**src/rtl/prep_ok_collect_ctrl.sv**
```systemverilog
// prep_ok_collect_ctrl
// Primary-side quorum collector for Viewstamped Replication. Consumes
// PREPARE_OK metadata from the message manager, keeps the highest op number
// acknowledged by each replica, and advances the commit number one op at a
// time whenever enough distinct backups have acknowledged beyond it. One
// commit notification is emitted per committed op.
//
// Ports:
//   clk, rst                   clock, synchronous active-high reset
//   manage_prep_ok_msg_val/_*  PREPARE_OK metadata (view, op, sender)
//   prep_ok_manage_msg_rdy     metadata accepted (READY only)
//   vr_state_cur_view/op_num   primary's current view / highest prepared op
//   init_commit_val/_num       one-cycle commit-number reload (view change)
//   commit_val/op_num/rdy      commit notification handshake
//   commit_num                 current commit number
//   drop_cnt                   saturating count of discarded messages
//   collect_engine_rdy         high while in READY
module prep_ok_collect_ctrl #(
    parameter int NUM_REPLICAS = 5,
    parameter int REPLICA_W    = 3,
    parameter int SELF_IDX     = 0,
    parameter int QUORUM_ACKS  = 2,
    parameter int VIEW_W       = 64,
    parameter int OP_W         = 64
) (
    input  logic                 clk,
    input  logic                 rst,
    input  logic                 manage_prep_ok_msg_val,
    output logic                 prep_ok_manage_msg_rdy,
    input  logic [VIEW_W-1:0]    manage_prep_ok_view,
    input  logic [OP_W-1:0]      manage_prep_ok_op_num,
    input  logic [REPLICA_W-1:0] manage_prep_ok_replica,
    input  logic [VIEW_W-1:0]    vr_state_cur_view,
    input  logic [OP_W-1:0]      vr_state_op_num,
    input  logic                 init_commit_val,
    input  logic [OP_W-1:0]      init_commit_num,
    output logic                 commit_val,
    output logic [OP_W-1:0]      commit_op_num,
    input  logic                 commit_rdy,
    output logic [OP_W-1:0]      commit_num,
    output logic [15:0]          drop_cnt,
    output logic                 collect_engine_rdy
);

    typedef enum logic [1:0] {
        ST_READY  = 2'd0,
        ST_UPDATE = 2'd1,
        ST_CHECK  = 2'd2,
        ST_EMIT   = 2'd3
    } state_e;

    // Counter is wide enough for up to 8 replicas.
    localparam int CNT_W = 4;
    localparam logic [CNT_W-1:0]     QUORUM_C  = CNT_W'(QUORUM_ACKS);
    // One extra bit so NUM_REPLICAS == 2**REPLICA_W is representable.
    localparam logic [REPLICA_W:0]   NUM_REP_C = (REPLICA_W + 1)'(NUM_REPLICAS);
    localparam logic [REPLICA_W-1:0] SELF_C    = REPLICA_W'(SELF_IDX);

    state_e                 state_q, state_d;
    logic [OP_W-1:0]        ack_op_q [NUM_REPLICAS];
    logic [OP_W-1:0]        ack_op_d [NUM_REPLICAS];
    logic [OP_W-1:0]        commit_num_q, commit_num_d;
    logic [15:0]            drop_cnt_q, drop_cnt_d;
    logic [VIEW_W-1:0]      msg_view_q, msg_view_d;
    logic [OP_W-1:0]        msg_op_q, msg_op_d;
    logic [REPLICA_W-1:0]   msg_rep_q, msg_rep_d;

    logic                   drop_s;
    logic [CNT_W-1:0]       ack_cnt_s;
    logic                   quorum_s;

    // Latched message is invalid for this primary (wrong view, bad sender,
    // our own ack, or an op we never prepared).
    assign drop_s = (msg_view_q != vr_state_cur_view)
                  | ({1'b0, msg_rep_q} >= NUM_REP_C)
                  | (msg_rep_q == SELF_C)
                  | (msg_op_q > vr_state_op_num);

    // Count replicas whose acknowledged op lies beyond the commit point.
    always_comb begin
        ack_cnt_s = {CNT_W{1'b0}};
        for (int r = 0; r < NUM_REPLICAS; r++) begin
            if (ack_op_q[r] > commit_num_q) begin
                ack_cnt_s = ack_cnt_s + 4'd1;
            end else begin
                ack_cnt_s = ack_cnt_s;
            end
        end
    end

    // The next op may commit only if quorum covers it and it was prepared.
    assign quorum_s = (ack_cnt_s >= QUORUM_C) && (commit_num_q < vr_state_op_num);

    // State register and datapath registers.
    always_ff @(posedge clk) begin
        if (rst) begin
            state_q      <= ST_READY;
            commit_num_q <= {OP_W{1'b0}};
            drop_cnt_q   <= 16'd0;
            msg_view_q   <= {VIEW_W{1'b0}};
            msg_op_q     <= {OP_W{1'b0}};
            msg_rep_q    <= {REPLICA_W{1'b0}};
            for (int r = 0; r < NUM_REPLICAS; r++) begin
                ack_op_q[r] <= {OP_W{1'b0}};
            end
        end else begin
            state_q      <= state_d;
            commit_num_q <= commit_num_d;
            drop_cnt_q   <= drop_cnt_d;
            msg_view_q   <= msg_view_d;
            msg_op_q     <= msg_op_d;
            msg_rep_q    <= msg_rep_d;
            for (int r = 0; r < NUM_REPLICAS; r++) begin
                ack_op_q[r] <= ack_op_d[r];
            end
        end
    end

    // Next-state logic; a reload pulse always returns to READY.
    always_comb begin
        state_d = state_q;
        if (init_commit_val) begin
            state_d = ST_READY;
        end else begin
            case (state_q)
                ST_READY: begin
                    if (manage_prep_ok_msg_val) begin
                        state_d = ST_UPDATE;
                    end else begin
                        state_d = ST_READY;
                    end
                end
                ST_UPDATE: state_d = ST_CHECK;
                ST_CHECK: begin
                    if (quorum_s) begin
                        state_d = ST_EMIT;
                    end else begin
                        state_d = ST_READY;
                    end
                end
                ST_EMIT: begin
                    if (commit_rdy) begin
                        state_d = ST_CHECK;
                    end else begin
                        state_d = ST_EMIT;
                    end
                end
                default: state_d = ST_READY;
            endcase
        end
    end

    // Datapath next values: latch, ack update, drop count, commit advance.
    always_comb begin
        commit_num_d = commit_num_q;
        drop_cnt_d   = drop_cnt_q;
        msg_view_d   = msg_view_q;
        msg_op_d     = msg_op_q;
        msg_rep_d    = msg_rep_q;
        for (int r = 0; r < NUM_REPLICAS; r++) begin
            ack_op_d[r] = ack_op_q[r];
        end
        if (init_commit_val) begin
            // Every replica is treated as having acked up to the loaded point,
            // so only acks strictly beyond it can form a new quorum.
            commit_num_d = init_commit_num;
            for (int r = 0; r < NUM_REPLICAS; r++) begin
                ack_op_d[r] = init_commit_num;
            end
        end else begin
            case (state_q)
                ST_READY: begin
                    if (manage_prep_ok_msg_val) begin
                        msg_view_d = manage_prep_ok_view;
                        msg_op_d   = manage_prep_ok_op_num;
                        msg_rep_d  = manage_prep_ok_replica;
                    end else begin
                        msg_view_d = msg_view_q;
                    end
                end
                ST_UPDATE: begin
                    if (drop_s) begin
                        if (drop_cnt_q != 16'hFFFF) begin
                            drop_cnt_d = drop_cnt_q + 16'd1;
                        end else begin
                            drop_cnt_d = drop_cnt_q;
                        end
                    end else begin
                        // Monotonic max: stale or duplicate acks leave it alone.
                        for (int r = 0; r < NUM_REPLICAS; r++) begin
                            if ((msg_rep_q == REPLICA_W'(r)) && (msg_op_q > ack_op_q[r])) begin
                                ack_op_d[r] = msg_op_q;
                            end else begin
                                ack_op_d[r] = ack_op_q[r];
                            end
                        end
                    end
                end
                ST_EMIT: begin
                    if (commit_rdy) begin
                        commit_num_d = commit_num_q + OP_W'(1);
                    end else begin
                        commit_num_d = commit_num_q;
                    end
                end
                default: commit_num_d = commit_num_q;
            endcase
        end
    end

    // Handshake outputs; the reload pulse masks them in its own cycle.
    always_comb begin
        prep_ok_manage_msg_rdy = (state_q == ST_READY) && !init_commit_val;
        collect_engine_rdy     = (state_q == ST_READY);
        commit_val             = (state_q == ST_EMIT) && !init_commit_val;
    end

    assign commit_op_num = commit_num_q + OP_W'(1);
    assign commit_num    = commit_num_q;
    assign drop_cnt      = drop_cnt_q;

endmodule

```
**config.mk**
```make
export PLATFORM = ihp-sg13g2
export DESIGN_NAME = prep_ok_collect_ctrl
export DESIGN_NICKNAME = d
export VERILOG_FILES = /design/src/rtl/prep_ok_collect_ctrl.sv
export SDC_FILE = /design/constraint.sdc
export NUM_CORES = 2
export LEC_CHECK = 0
export ABC_CLOCK_PERIOD_IN_PS = 2050
export BUFFER_PORTS_ARGS = -buffer_cell sg13g2_buf_2
export CELL_PAD_IN_SITES_DETAIL_PLACEMENT = 2
export CELL_PAD_IN_SITES_GLOBAL_PLACEMENT = 2
export CORE_UTILIZATION = 35
export CTS_CLUSTER_SIZE = 5
export DETAILED_ROUTE_END_ITERATION = 8
export GPL_TIMING_DRIVEN = 0
export PLACE_DENSITY_LB_ADDON = 0.12
export SETUP_SLACK_MARGIN = 0.2
export SKIP_LAST_GASP = 1
export SYNTH_ARGS = -nofsm -noshare
export SYNTH_HDL_FRONTEND = slang
export SYNTH_SLANG_ARGS = --single-unit
```
**constraint.sdc**
```tcl
create_clock -name clk -period 2.05 [get_ports clk]
set_input_delay 0.1025 -clock clk [delete_from_list [all_inputs] [get_ports clk]]
set_output_delay 0.1025 -clock clk [all_outputs]
set_load 0.005 [all_outputs]
```
==> flow_summary.html <==
<table>
<tr><th>Metric</th><th>Value</th></tr>
<tr><th colspan="2">Run status</th></tr>
<tr><td>Status</td><td>finished, violations left</td></tr>
<tr><td>Failing checks</td><td>fanout limit, setup timing</td></tr>
<tr><th colspan="2">Synthesis</th></tr>
<tr><td>Warnings, synthesis</td><td>2</td></tr>
<tr><td>Most area-consuming cells after synthesis</td><td>dfrbpq_1 (33%), nand2_1 (6.6%), nor2b_1 (6.0%), buf_1 (5.5%), xnor2_1 (5.3%)</td></tr>
<tr><td>Post-synthesis instance area</td><td>0.0796 mm2</td></tr>
<tr><td>Mean instance size in the synthesized netlist</td><td>13.0 um2</td></tr>
<tr><td>Main synth FF type</td><td>dfrbpq_1</td></tr>
<tr><td>Synth cell count leaders</td><td>nand2_1 (719), buf_1 (605), dfrbpq_1 (533)</td></tr>
<tr><td>Share of the synthesized area in the top cell type</td><td>32.8%</td></tr>
<tr><td>Sequential share of the synthesized area</td><td>32.8%</td></tr>
<tr><td>Post-synthesis register bit count</td><td>533</td></tr>
<tr><td>Top-count cell post-synth</td><td>nand2_1</td></tr>
<tr><td>Number of standard cells after synthesis</td><td>6,115</td></tr>
<tr><td>Cell variety after synth</td><td>34</td></tr>
<tr><td>Largest area contributor in the netlist</td><td>dfrbpq_1</td></tr>
<tr><th colspan="2">Cells and area</th></tr>
<tr><td>Nets</td><td>8,222</td></tr>
<tr><td>Area grow syn2layout</td><td>32.8%</td></tr>
<tr><td>Design Area, Final</td><td>0.106 mm2</td></tr>
<tr><td>Proportion of layout cells with a drive suffix above 1</td><td>14.2%</td></tr>
<tr><th colspan="2">Power</th></tr>
<tr><td>Max rail drop VDD</td><td>0.0141 V</td></tr>
<tr><td>Leakage power total</td><td>7960 nW</td></tr>
<tr><td>Power density over the cells</td><td>341 mW/mm2</td></tr>
<tr><th colspan="2">Placed design</th></tr>
<tr><td>Placed inst area</td><td>0.0899 mm2</td></tr>
<tr><td>Placement Setup Slack</td><td>-2440 ps</td></tr>
<tr><td>Count of input and output buffers</td><td>426</td></tr>
<tr><td>Post-DP HPWL</td><td>295,000 um</td></tr>
<tr><td>Placer congestion estimate</td><td>0.558</td></tr>
<tr><th colspan="2">Critical path</th></tr>
<tr><td>Critical path, cell by cell</td><td>buf_1 -&gt; buf_1 -&gt; buf_1 -&gt; inv_1 -&gt; a221oi_1 -&gt; a21oi_1 -&gt; a221oi_1 -&gt; o21ai_1 -&gt; nor3_1 -&gt; a21o_1 -&gt; nand3b_1 -&gt; nand3_1 -&gt; buf_4 -&gt; o21ai_1</td></tr>
<tr><td>Crit Path Class</td><td>reg2reg</td></tr>
<tr><td>Most common cell type on the critical path</td><td>buf_1</td></tr>
<tr><td>Type of element launching the critical path</td><td>flip-flop</td></tr>
<tr><td>Slowest cell on the critical path</td><td>buf_1</td></tr>
<tr><td>Slowest stage delay, CP</td><td>340 ps</td></tr>
<tr><td>Crit path arrival time</td><td>3630 ps</td></tr>
<tr><td>Type of destination of the critical path</td><td>flip-flop</td></tr>
<tr><td>Number of buffers and inverters on the critical path</td><td>5</td></tr>
<tr><td>CP required</td><td>2280 ps</td></tr>
<tr><td>Largest fanout of any net on the critical path</td><td>8</td></tr>
<tr><td>Top delay family on crit path</td><td>buffers and inverters</td></tr>
<tr><th colspan="2">Global routing</th></tr>
<tr><td>Overall global routing resource usage</td><td>17.3%</td></tr>
<tr><td>Global-route wire length before repair</td><td>492,000 um</td></tr>
<tr><td>Number of global-route vias before repair</td><td>51,037</td></tr>
<tr><td>Initial antenna violation count</td><td>12</td></tr>
<tr><td>Largest net degree at the start of global routing</td><td>17</td></tr>
<tr><td>Total congestion overflow after global routing</td><td>0</td></tr>
<tr><th colspan="2">Die</th></tr>
<tr><td>Top-Level Pins</td><td>475</td></tr>
<tr><td>Area inside the core boundary</td><td>0.225 mm2</td></tr>
<tr><td>Site Rows</td><td>125</td></tr>
<tr><td>Number of well taps</td><td>0</td></tr>
<tr><td>Die H</td><td>512 um</td></tr>
<tr><td>Die area</td><td>0.262 mm2</td></tr>
<tr><td>Starting utilization of the core area</td><td>35.4%</td></tr>
<tr><td>Horizontal extent of the die</td><td>512 um</td></tr>
<tr><th colspan="2">Timing</th></tr>
<tr><td>Minimum setup slack in the final design</td><td>-1350 ps</td></tr>
<tr><td>Final-report max-slew violation count</td><td>0</td></tr>
<tr><td>Maximum frequency from static timing analysis</td><td>294 MHz</td></tr>
<tr><td>Setup-failing EPs final</td><td>456</td></tr>
<tr><td>Final critical-path share of the clock period</td><td>166%</td></tr>
<tr><td>Setup skew after layout</td><td>15.3 ps</td></tr>
<tr><td>Final count of hold timing violations</td><td>0</td></tr>
<tr><td>Max-slew headroom</td><td>66.3%</td></tr>
<tr><td>Final critical-path required period</td><td>3400 ps</td></tr>
<tr><td>RSZ-0062 raised after global routing</td><td>true</td></tr>
<tr><td>Max-fanout violation count</td><td>2</td></tr>
<tr><td>Transition time at the pin with the least slew margin</td><td>846 ps</td></tr>
<tr><th colspan="2">Detailed routing</th></tr>
<tr><td>Starting DRT DRC Count</td><td>3,895</td></tr>
<tr><td>Via count</td><td>51,185</td></tr>
<tr><td>Total DRC errors in the routed layout</td><td>0</td></tr>
<tr><td>Final Routed Wirelength</td><td>368,000 um</td></tr>
<tr><td>First drt pass iteration count</td><td>5</td></tr>
<tr><td>Final routed wire length divided by cell count</td><td>46.6 um</td></tr>
<tr><td>Number of nets still failing antenna checks after routing</td><td>0</td></tr>
<tr><td>Per-cell via count in the routed design</td><td>6.47</td></tr>
<tr><th colspan="2">Clock tree</th></tr>
<tr><td>Sinks on the clock net</td><td>533</td></tr>
<tr><td>CTS Root Buffer Type</td><td>buf_16</td></tr>
<tr><td>Insertion delay of the later-clocked pin in the worst-skew pair</td><td>380 ps</td></tr>
<tr><td>Total clock buffers created by CTS</td><td>124</td></tr>
<tr><td>Post-CTS clock slew at the launch and capture registers of the worst setup and hold paths</td><td>20 ps</td></tr>
<tr><td>CTS tree</td><td>built</td></tr>
<tr><td>Max Buffers Root-to-Sink</td><td>3</td></tr>
<tr><td>Number of H-tree levels</td><td>4</td></tr>
<tr><th colspan="2">Run</th></tr>
<tr><td>Max-cap check violation count</td><td>0</td></tr>
<tr><th colspan="2">Min path</th></tr>
<tr><td>Worst min-delay path category</td><td>in2reg</td></tr>
</table>
==> cells in the final DEF (no fill, tap or decap), drive strengths merged <==
cell type / instances
and4: 28
xor2: 217
and3: 23
buf: 1816
a21oi: 407
dlygate4sd3: 180
dfrbpq: 533
tiehi: 533
xnor2: 290
mux2: 162
or3: 19
antennanp: 3
nand3b: 26
nor2: 278
or4: 15
a22oi: 78
nor3: 77
nand3: 189
a21o: 43
nand2b: 346
inv: 322
nor4: 130
and2: 29
a221oi: 151
or2: 184
nor2b: 524
o21ai: 396
nand4: 192
nand2: 721
==> sequential cells by signal (all words and copies together) (netlist names) <==
name        count
ack_op_q      320
commit_num     64
drop_cnt       16
msg_op_q       64
msg_rep_q       3
msg_view_q     64
state_q         2
==> per-layer routing <==
layer   up-vias  track usage [%]  wire, um  share of wire [%]
Metal5        -           0.0347      1350               0.37
Metal4       69             1.08     19600                5.3
Metal3     1900             29.1    169000                 46
Metal2    25421             39.9    179000                 49
Metal1    23795                -         -                  -
==> worst paths after layout <==
check        cells after the start               start  slack [ps]              to
min reg2reg                      2      msg_view_q[58]         310  msg_view_q[58]
max reg2reg                     14      commit_num[36]       -1350      state_q[1]
max                             14      commit_num[36]       -1350      state_q[1]
min                              3  init_commit_num[3]         110  ack_op_q[0][3]
==> worst register-to-register path: stages (launching register included) <==
cell,delay (ps)
dfrbpq_1,180
buf_1,250
buf_1,230
buf_1,340
inv_1,270
a221oi_1,210
a21oi_1,200
a221oi_1,310
o21ai_1,170
nor3_1,270
a21o_1,210
nand3b_1,300
nand3_1,130
buf_4,130
o21ai_1,70
==> power by group <==
part	internal (W)	total, W	switching (W)
registers	0.0148	0.0149	0.000166
clock network	0.00917	0.0136	0.00442
logic	0.00304	0.00754	0.00450
total	0.0270	0.0361	0.00909
==> final cells by class <==
class	instances	area (um2)
clock inverter	1	7.26
clock buffer	140	5930
timing repair buffer	1121	14200
sequential	533	26100
fill	15115	119000
inverter	321	1820
buffer	735	7310
tie	533	3870
multi-input combinational	4525	46500
antenna	3	16.3
==> kinds of logic after synthesis <==
group                  share of synthesized area (%)
flip-flops                                      32.8
AND/OR/NAND/NOR                                 30.8
multiplexers                                    3.69
AO/OA/AOI/OAI                                   13.7
XOR/XNOR                                        9.24
buffers and inverters                           9.80
other                                        0.00912
==> per-stage QoR <==
step | cells | power (W) | hold slack (ps) | utilization [%] | setup TNS (ps)
2_1_floorplan | 6647 | 0.0187 | 208 | - | -933
5_1_grt | 7909 | 0.0369 | -15.3 | 47.0 | -425420
4_1_cts | 7790 | 0.0354 | 2.46 | 45.3 | -332220
6_report | 7912 | 0.0361 | 113 | 47.0 | -356100
3_3_place_gp | 7073 | 0.0209 | 273 | 38.9 | -502930
3_5_place_dp | 7392 | 0.0214 | 279 | 39.9 | -663050
==> repair_timing <==
action / 4_1_cts / 5_1_grt
hold buffers: 180 / 0
pin swaps: 116 / 149
hold endpoints to repair: 223 / 0
setup endpoints to repair: 476 / 484
resized for setup: 362 / 338
setup buffers: 77 / 119
Power figures use the tool's default switching activity.
